File: src/rtl/cpmg_echo_acq_pkg.sv
`default_nettype none
// ============================================================================
//  cpmg_pkg : shared types and constants for the CPMG generator/receiver pair
//  Rev 1.0
// ============================================================================
package cpmg_pkg;

    typedef enum logic [2:0] {
        S_IDLE  = 3'd0,
        S_ARMED = 3'd1,
        S_FIRST = 3'd2,
        S_BLANK = 3'd3,
        S_ACQ   = 3'd4,
        S_WAIT  = 3'd5,
        S_DONE  = 3'd6
    } state_e;

    localparam logic [15:0] HIGH_VALUE    = 16'h7FF8;
    localparam logic [15:0] LOW_VALUE     = 16'h0000;
    localparam int          SUM_W_DEFAULT = 40;

endpackage : cpmg_pkg
`default_nettype wire

File: src/rtl/cpmg_echo_acq_accum.sv
`default_nettype none
// ============================================================================
//  echo_accum : signed window accumulator with sample counter and full flag
//  Rev 1.0
// ============================================================================
module echo_accum #(
    parameter int SUM_W = 40,
    parameter int ADC_W = 16
) (
    input  logic                    clk_i,
    input  logic                    rst_n_i,
    input  logic                    clr_i,
    input  logic                    en_i,
    input  logic signed [ADC_W-1:0] sample_i,
    input  logic [15:0]             win_len_i,
    output logic signed [SUM_W-1:0] sum_o,
    output logic                    win_full_o
);

    logic signed [SUM_W-1:0] sum_q, sum_d, ext_w;
    logic [15:0]             cnt_q, cnt_d;

    assign ext_w = {{(SUM_W-ADC_W){sample_i[ADC_W-1]}}, sample_i};

    // clear together with enable restarts the window on the current sample
    always_comb begin
        sum_d = sum_q;
        cnt_d = cnt_q;
        if (clr_i) begin
            sum_d = en_i ? ext_w : '0;
            cnt_d = en_i ? 16'd1 : 16'd0;
        end else if (en_i) begin
            sum_d = sum_q + ext_w;
            cnt_d = cnt_q + 16'd1;
        end
    end

    always_ff @(posedge clk_i or negedge rst_n_i) begin
        if (!rst_n_i) begin
            sum_q <= '0;
            cnt_q <= '0;
        end else begin
            sum_q <= sum_d;
            cnt_q <= cnt_d;
        end
    end

    assign sum_o      = sum_q;
    assign win_full_o = (cnt_q == win_len_i);

endmodule : echo_accum
`default_nettype wire

File: src/rtl/cpmg_echo_acq.sv
`default_nettype none
// ============================================================================
//  cpmg_echo_acq : opens one ADC summing window per CPMG refocusing pulse
//  Rev 1.0
// ============================================================================
module cpmg_echo_acq
    import cpmg_pkg::*;
#(
    parameter int SUM_W = SUM_W_DEFAULT,
    parameter int ADC_W = 16
) (
    input  logic                    clk,
    input  logic                    rst,
    input  logic                    arm,
    input  logic [15:0]             tx_data,
    input  logic signed [ADC_W-1:0] adc_data,
    input  logic [31:0]             blank_cycles,
    input  logic [15:0]             win_len,
    input  logic [15:0]             num_echoes,
    output logic signed [SUM_W-1:0] echo_sum,
    output logic [15:0]             echo_idx,
    output logic                    echo_trunc,
    output logic                    echo_valid,
    input  logic                    echo_ready,
    output logic                    busy,
    output logic                    done,
    output logic                    overrun
);

    state_e                  state_q, state_d;
    logic                    pulse_q, pulse_d1_q;
    logic signed [ADC_W-1:0] adc_q;
    logic [31:0]             blank_cfg_q, blank_q, blank_d;
    logic [15:0]             win_cfg_q, num_cfg_q, seq_cnt_q, seq_d;
    logic                    fall_w, rise_w, win_full_w;
    logic                    acc_clr_w, acc_en_w, emit_w, emit_trunc_w;
    logic signed [SUM_W-1:0] acc_sum_w;
    logic signed [SUM_W-1:0] sum_q;
    logic [15:0]             idx_q;
    logic                    trunc_q, valid_q, overrun_q;

    assign fall_w = pulse_d1_q & ~pulse_q;
    assign rise_w = pulse_q & ~pulse_d1_q;

    echo_accum #(.SUM_W(SUM_W), .ADC_W(ADC_W)) u_accum (
        .clk_i      (clk),
        .rst_n_i    (rst),
        .clr_i      (acc_clr_w),
        .en_i       (acc_en_w),
        .sample_i   (adc_q),
        .win_len_i  (win_cfg_q),
        .sum_o      (acc_sum_w),
        .win_full_o (win_full_w)
    );

    always_comb begin
        state_d      = state_q;
        blank_d      = blank_q;
        seq_d        = seq_cnt_q;
        acc_clr_w    = 1'b0;
        acc_en_w     = 1'b0;
        emit_w       = 1'b0;
        emit_trunc_w = 1'b0;
        if (arm) begin
            acc_clr_w = 1'b1;
            seq_d     = 16'd0;
            state_d   = (num_echoes == 16'd0) ? S_DONE : S_ARMED;
        end else begin
            case (state_q)
                S_ARMED: if (fall_w) state_d = S_FIRST;
                // the falling-edge cycle itself is the first blanking cycle
                S_FIRST, S_WAIT: begin
                    if (fall_w) begin
                        acc_clr_w = 1'b1;
                        if (blank_cfg_q == 32'd0) begin
                            acc_en_w = 1'b1;
                            state_d  = S_ACQ;
                        end else if (blank_cfg_q == 32'd1) begin
                            state_d = S_ACQ;
                        end else begin
                            blank_d = blank_cfg_q - 32'd1;
                            state_d = S_BLANK;
                        end
                    end
                end
                S_BLANK: begin
                    if (rise_w) begin
                        emit_w       = 1'b1;
                        emit_trunc_w = 1'b1;
                    end else if (blank_q == 32'd1) begin
                        state_d = S_ACQ;
                    end else begin
                        blank_d = blank_q - 32'd1;
                    end
                end
                S_ACQ: begin
                    if (win_full_w) begin
                        emit_w = 1'b1;
                    end else if (rise_w) begin
                        emit_w       = 1'b1;
                        emit_trunc_w = 1'b1;
                    end else begin
                        acc_en_w = 1'b1;
                    end
                end
                default: ;
            endcase
            if (emit_w) begin
                acc_clr_w = 1'b1;
                seq_d     = seq_cnt_q + 16'd1;
                state_d   = (seq_cnt_q == num_cfg_q - 16'd1) ? S_DONE : S_WAIT;
            end
        end
    end

    always_ff @(posedge clk or negedge rst) begin
        if (!rst) begin
            state_q     <= S_IDLE;
            pulse_q     <= 1'b0;
            pulse_d1_q  <= 1'b0;
            adc_q       <= '0;
            blank_cfg_q <= '0;
            win_cfg_q   <= 16'd1;
            num_cfg_q   <= '0;
            blank_q     <= '0;
            seq_cnt_q   <= '0;
        end else begin
            state_q    <= state_d;
            pulse_q    <= (tx_data != LOW_VALUE);
            pulse_d1_q <= pulse_q;
            adc_q      <= adc_data;
            blank_q    <= blank_d;
            seq_cnt_q  <= seq_d;
            if (arm) begin
                blank_cfg_q <= blank_cycles;
                win_cfg_q   <= (win_len == 16'd0) ? 16'd1 : win_len;
                num_cfg_q   <= num_echoes;
            end
        end
    end

    // one-entry holding register; a result arriving while blocked is dropped
    always_ff @(posedge clk or negedge rst) begin
        if (!rst) begin
            sum_q     <= '0;
            idx_q     <= '0;
            trunc_q   <= 1'b0;
            valid_q   <= 1'b0;
            overrun_q <= 1'b0;
        end else if (arm) begin
            idx_q     <= '0;
            valid_q   <= 1'b0;
            overrun_q <= 1'b0;
        end else if (emit_w && (!valid_q || echo_ready)) begin
            sum_q   <= acc_sum_w;
            idx_q   <= seq_cnt_q;
            trunc_q <= emit_trunc_w;
            valid_q <= 1'b1;
        end else begin
            if (emit_w)
                overrun_q <= 1'b1;
            if (valid_q && echo_ready)
                valid_q <= 1'b0;
        end
    end

    assign echo_sum   = sum_q;
    assign echo_idx   = idx_q;
    assign echo_trunc = trunc_q;
    assign echo_valid = valid_q;
    assign overrun    = overrun_q;
    assign busy       = (state_q != S_IDLE) && (state_q != S_DONE);
    assign done       = (state_q == S_DONE);

endmodule : cpmg_echo_acq
`default_nettype wire

File: config.mk
export PLATFORM = ihp-sg13g2
export DESIGN_NAME = cpmg_echo_acq
export DESIGN_NICKNAME = d
export VERILOG_FILES = /design/src/rtl/cpmg_echo_acq_pkg.sv /design/src/rtl/cpmg_echo_acq_accum.sv /design/src/rtl/cpmg_echo_acq.sv
export SDC_FILE = /design/constraint.sdc
export NUM_CORES = 1
export LEC_CHECK = 0
export ABC_AREA = 1
export BUFFER_PORTS_ARGS = -buffer_cell sg13g2_buf_1
export CAP_MARGIN = 10
export CORE_ASPECT_RATIO = 2
export CORE_MARGIN = 25
export CORE_UTILIZATION = 45
export CTS_CLUSTER_DIAMETER = 30
export DETAILED_ROUTE_END_ITERATION = 6
export GPL_TIMING_DRIVEN = 0
export PLACE_DENSITY_LB_ADDON = 0.08
export SLEW_MARGIN = 15
export SYNTH_ARGS = -nofsm -noshare
export SYNTH_HDL_FRONTEND = slang
export SYNTH_SLANG_ARGS = --single-unit
File: constraint.sdc
create_clock -name clk -period 2.9 [get_ports clk]
set_input_delay 0.58 -clock clk [delete_from_list [all_inputs] [get_ports clk]]
set_output_delay 0.58 -clock clk [all_outputs]
set_load 0.01 [all_outputs]
==> run_results.csv, run 1 <==
group,metric,value,unit
synth,ys_warn_count,1,
die,row_count,87,
sta,report.final.slew_viol_count,0,
pwr,vdd_ir_drop_max,3.78,mV
route,drt_iter0_markers,925,
die,nWellTaps,0,
cells_and_area,most-common-layout-cells,"buf_1, inv_1, dfrbpq_1, nand2_1, nor2_1",
setup_path,worst-path-buf-inv,15,
die,die-area,82500,sq um
outcome,status,"finished, final reports clean",
synth,synth_nets,1834,
global_routing,grt_pass1_vias,12900,
synth,avgSynthCellArea,14.3,sq um
place,gp_congestion,0.517,
sta,slew_headroom,86.1,%
sta,finalHoldViolCount,0,
sta,worst_clock_skew,10.5,ps
clock_tree,cts_tree,"built",
synth,netlist_instances,1734,
synth,synthTopCellsByArea,"dfrbpq_1, nand2_1, inv_1",
worst_hold_path,hp-class,"register to register",
place,placement.io_buffers,159,
route,vias_per_cell,6.06,
cells_and_area,diodes,0,
route,drtPass1Iterations,5,
place,place_inst,1993,
global_routing,grt_pass1_wl,95400,microns
die,num_io_pins,161,
clock_tree,path_clk_slew,20,ps
clock_tree,cts-root-buf,"buf_16",
synth,synth_top_area_share,49.0,%
setup_path,crit_type,"register to register",
clock_tree,clock_path_buffers,3,
clock_tree,cts_hold_buf,0,
route,via_count,13300,
setup_path,worst_path_max_delay_cell,"dfrbpq_2",
pwr,total_power,0.0139,W
sta,post-route-min-period,2900,ps
synth,ys_types,31,
synth,ys_seq_elements,248,
clock_tree,cts_buffers,58,
route,drtAntennaViolNets,0,
die,die_height,382,microns
setup_path,cp.required,3060,ps
die,core_area,54300,sq um
sta,setup_viol,0,
setup_path,end_kind,"register",
global_routing,grt_max_degree,9,
sta,rsz0062_at_grt,"true",
sta,max_freq,0.345,GHz
setup_path,cp.arrival,3060,ps
die,die_w,216,microns
cells_and_area,finalNonFillerCells,2193,
synth,synthFlopType,"dfrbpq_1",
setup_path,r2r-start,"blank_cfg_q[1]$_DFFE_PN0P_",
clock_tree,h-tree-depth,3,
sta,worst_pin_slew,349,ps
setup_path,worstSetupStartpointType,"register",
global_routing,grt-ovfl-total,0,
setup_path,critPathTopFamily,"simple AND/OR/NAND/NOR gates",
cells_and_area,nets,2250,
setup_path,crit_fanout,3,
cells_and_area,final_common_cell,"buf_1",
synth,netlist_area,24800,sq um
cells_and_area,fillers,2987,
clock_tree,clock_latency,290,ps
route,drc,0,
place,dp_hpwl,51300,microns
worst_hold_path,hold_start,"pulse_q$_DFF_PN0_",
pwr,power_density,444,nW/um^2
synth,ys_seq_area_share,49.0,%
synth,synth_top_area_cell,"dfrbpq_1",
global_routing,grt_antenna_before_repair,0,
setup_path,cp_common_cell,"nor2_2",
cells_and_area,areaGrowthSynthToFinish,26.5,%
setup_path,slowest_delay,190,ps
cells_and_area,drive_gt1_share,10.4,%
global_routing,grt_usage,10.3,%
route,wl,64700,microns
clock_tree,clock-sinks,248,
route,post_drt_wl_per_cell,29.5,microns
setup_path,worstSetupStartpoint,"blank_cfg_q[1]$_DFFE_PN0P_",
sta,drv_fanout,0,
sta,fin_crit_sh,100,%
flow_run,cap_violations,0,
die,floorplan.initialDensity,45.7,%
pwr,leakagePower,1630,nW
==> worst register-to-register path, delay by kind of cell (launching register included) <==
family          cells  stage delay, ps
compound gates      2             200
buf+inv            15             720
flops               1             190
simple gates       22            1650
==> layout make-up <==
cell class / count / area, sq um / area share (%)
buffer: 65 / 494 / 1.57
clock buffer: 83 / 3570 / 11.4
clock inverter: 20 / 176 / 0.561
inverter: 287 / 1610 / 5.14
multi-input combinational: 1132 / 10700 / 34.0
sequential: 248 / 12200 / 38.8
timing repair buffer: 358 / 2670 / 8.52
==> synthesized netlist by cell type, types with 31 or more instances <==
cell type / number
xor2_1: 39
nor3_1: 38
nor2_1: 172
nand2_1: 237
a21oi_1: 157
o21ai_1: 160
inv_1: 270
dfrbpq_1: 248
xnor2_1: 31
nand3_1: 75
buf_1: 64
a22oi_1: 50
==> stage by stage <==
stage / TNS, ps / utilization [%] / hold slack [ps] / instance area (sq um) / setup slack [ps]
after detailed placement: -12140 / 49.1 / 264 / 26700 / -447
after global routing: -658 / 57.7 / 288 / 31400 / -255
after floorplan: 0 / - / 193 / 24800 / 409
after global placement: -980980 / 47.8 / 263 / 25900 / -4040
final: 0 / 57.7 / 264 / 31400 / 0.621
after CTS: 0 / 57.0 / 280 / 31000 / 4.11
==> flip-flops by register name, summed over array words and instances, names as in the netlist, 32 cells and up <==
signal,count
echo_sum,40
u_accum.sum_o,40
blank_cfg_q,32
blank_q,32
==> routing by layer <==
| metal | track usage [%] | wire, microns |
|---|---|---|
| Metal2 | 27.9 | 35600 |
| Metal3 | 13.7 | 24600 |
| Metal4 | 1.15 | 4570 |
| Metal5 | 0 | 15 |
==> repair_timing <==
action,4_1_cts,5_1_grt
gates cloned,0,0
resized for setup,14,54
setup buffers,68,50
setup endpoints to repair,63,71
pin swaps,10,35
==> cells by family after synthesis <==
| group | share of synthesized area (%) |
|---|---|
| xor gates and xnor gates | 4.10 |
| DFF | 49.0 |
| and+or+nand+nor | 21.6 |
| buffers and inverters | 8.48 |
| muxes | 2.20 |
| AOI/OAI and AO/OA | 14.6 |
==> power breakdown <==
group          switching (W)  total (W)  internal [W]
clock network        0.00147    0.00544       0.00397
registers           0.000316    0.00576       0.00544
logic                0.00176    0.00272      0.000956
==> worst paths after layout <==
path                                      endpoint  slack [ps]  cells after the start
setup / recovery           blank_q[31]$_DFFE_PN0P_         0.6                     39
hold / removal                pulse_d1_q$_DFF_PN0_         260                      0
setup reg to reg           blank_q[31]$_DFFE_PN0P_         0.6                     39
hold reg to reg               pulse_d1_q$_DFF_PN0_         260                      0
max in group asynchronous      adc_q[13]$_DFF_PN0_        1280                      5
min in group asynchronous  echo_idx[8]$_DFFE_PN0P_         910                      3
(Power assumes the default switching activity.)
==> run 2, diff against run 1 <==
- RECOVER_POWER: not set -> 100
- REMOVE_ABC_BUFFERS: not set -> 1
==> run_results.csv, run 2 (synthesis results as in run 1) <==
group,metric,value,unit
route,metal4_length,2340,microns
die,core_area,54300,sq um
setup_path,worstSetupStartpointType,"register",
place,dpl_worst_slack,-1250,ps
place,gp_congestion,0.519,
sta,post-route-min-period,2870,ps
die,die-area,82500,sq um
cells_and_area,areaGrowthSynthToFinish,24.7,%
clock_tree,path_clk_slew,20,ps
clock_tree,clock_path_buffers,3,
cells_and_area,final_common_cell,"buf_1",
setup_path,slowest_delay,200,ps
clock_tree,cts_buffers,58,
global_routing,grt_pass1_vias,12600,
setup_path,cp_common_cell,"nor2_2",
setup_path,cp.required,3050,ps
die,die_height,382,microns
setup_path,end_kind,"register",
place,placement.io_buffers,160,
global_routing,grt_usage,9.61,%
place,dp_hpwl,47100,microns
sta,max_freq,0.349,GHz
sta,worst_clock_skew,8.77,ps
sta,finalHoldViolCount,0,
route,post_drt_wl_per_cell,28.3,microns
sta,rsz0062_at_grt,"true",
cells_and_area,most-common-layout-cells,"buf_1, inv_1, dfrbpq_1, nand2_1, nor2_1",
pwr,leakagePower,1660,nW
sta,drv_fanout,0,
clock_tree,clock_latency,280,ps
die,floorplan.initialDensity,45.7,%
sta,setup_viol,0,
cells_and_area,diodes,0,
cells_and_area,finalNonFillerCells,2132,
die,die_w,216,microns
sta,holdWs,234,ps
route,drtAntennaViolNets,0,
die,row_count,87,
setup_path,crit_fanout,4,
cells_and_area,fin_area,30900,sq um
sta,fin_crit_sh,98.8,%
pwr,vdd_ir_drop_max,11.9,mV
clock_tree,cts-root-buf,"buf_16",
global_routing,grt_antenna_before_repair,0,
cells_and_area,drive_gt1_share,10.7,%
route,drtPass1Iterations,5,
cells_and_area,nets,2186,
die,num_io_pins,161,
route,wl_metal2,35000,microns
setup_path,worst_path_max_delay_cell,"dfrbpq_2",
sta,setup_slack,34.4,ps
sta,fin_setup_tns,0,ps
clock_tree,cts_tree,"built",
sta,report.final.slew_viol_count,0,
worst_hold_path,hp-class,"register to register",
setup_path,critPathTopFamily,"simple AND/OR/NAND/NOR gates",
flow_run,cap_violations,0,
outcome,status,"finished, final reports clean",
setup_path,cp.arrival,3020,ps
setup_path,worst-path-buf-inv,14,
route,via_count,12900,
pwr,power_density,448,nW/um^2
setup_path,crit_type,"register to register",
route,wl,60300,microns
global_routing,grt-ovfl-total,0,
place,dpl_cell_area,26500,sq um
route,drc,0,
route,route.metal3.wl,23000,microns
clock_tree,h-tree-depth,3,
route,drt_iter0_markers,696,
route,vias_per_cell,6.04,
die,nWellTaps,0,
sta,worst_pin_slew,328,ps
sta,slew_headroom,86.9,%
clock_tree,clock-sinks,248,
place,place_inst,1968,
global_routing,grt_pass1_wl,89900,microns
global_routing,grt_max_degree,9,
run 2: through the flow:
step           total power, W  utilization (%)
6_report               0.0138             56.9
5_1_grt                0.0144             56.9
4_1_cts                0.0138             56.0
3_5_place_dp          0.00825             48.8
3_3_place_gp          0.00826             46.9
2_1_floorplan         0.00742                -
run 2: path summary, 6_finish.rpt:
kind	from	to	slack (ps)	cells after the start
max	blank_cfg_q[1]$_DFFE_PN0P_	blank_q[31]$_DFFE_PN0P_	30	38
min	pulse_q$_DFF_PN0_	pulse_d1_q$_DFF_PN0_	230	0
max reg2reg	blank_cfg_q[1]$_DFFE_PN0P_	blank_q[31]$_DFFE_PN0P_	30	38
min reg2reg	pulse_q$_DFF_PN0_	pulse_d1_q$_DFF_PN0_	230	0
max in group asynchronous	rst	u_accum.sum_o[23]$_DFFE_PN0P_	1380	5
min in group asynchronous	rst	echo_sum[39]$_DFFE_PN0P_	930	3
run 2: what timing repair did:
| action | 4_1_cts | 5_1_grt |
|---|---|---|
| resized for setup | 44 | 35 |
| setup endpoints to repair | 131 | 97 |
| hold endpoints to repair | 0 | 0 |
| hold buffers | 0 | 0 |
| setup buffers | 8 | 53 |
| pin swaps | 10 | 35 |
run 2: metal layers:
layer   global-route usage (%)  vias to the layer above  part of all wire, %
Metal3                    13.0                      347                   38
Metal4                   0.120                        2                  3.9
Metal5                       0                        -               0.0033
Metal1                       -                     6618                    -
Metal2                    26.6                     5919                   58
run 2: area by class of cell:
cell class / count / area (sq um)
clock buffer: 83 / 3570
clock inverter: 23 / 191
fill: 3008 / 23400
inverter: 287 / 1610
multi-input combinational: 1132 / 10700
sequential: 248 / 12200
timing repair buffer: 359 / 2740
run 2: report_power, final:
| group | total (W) | switching [W] | internal (W) |
|---|---|---|---|
| Clock | 0.00545 | 0.00148 | 0.00397 |
| Sequential | 0.00578 | 0.000336 | 0.00544 |
| Combinational | 0.00262 | 0.00168 | 0.000938 |
| Total | 0.0138 | 0.00349 | 0.0104 |
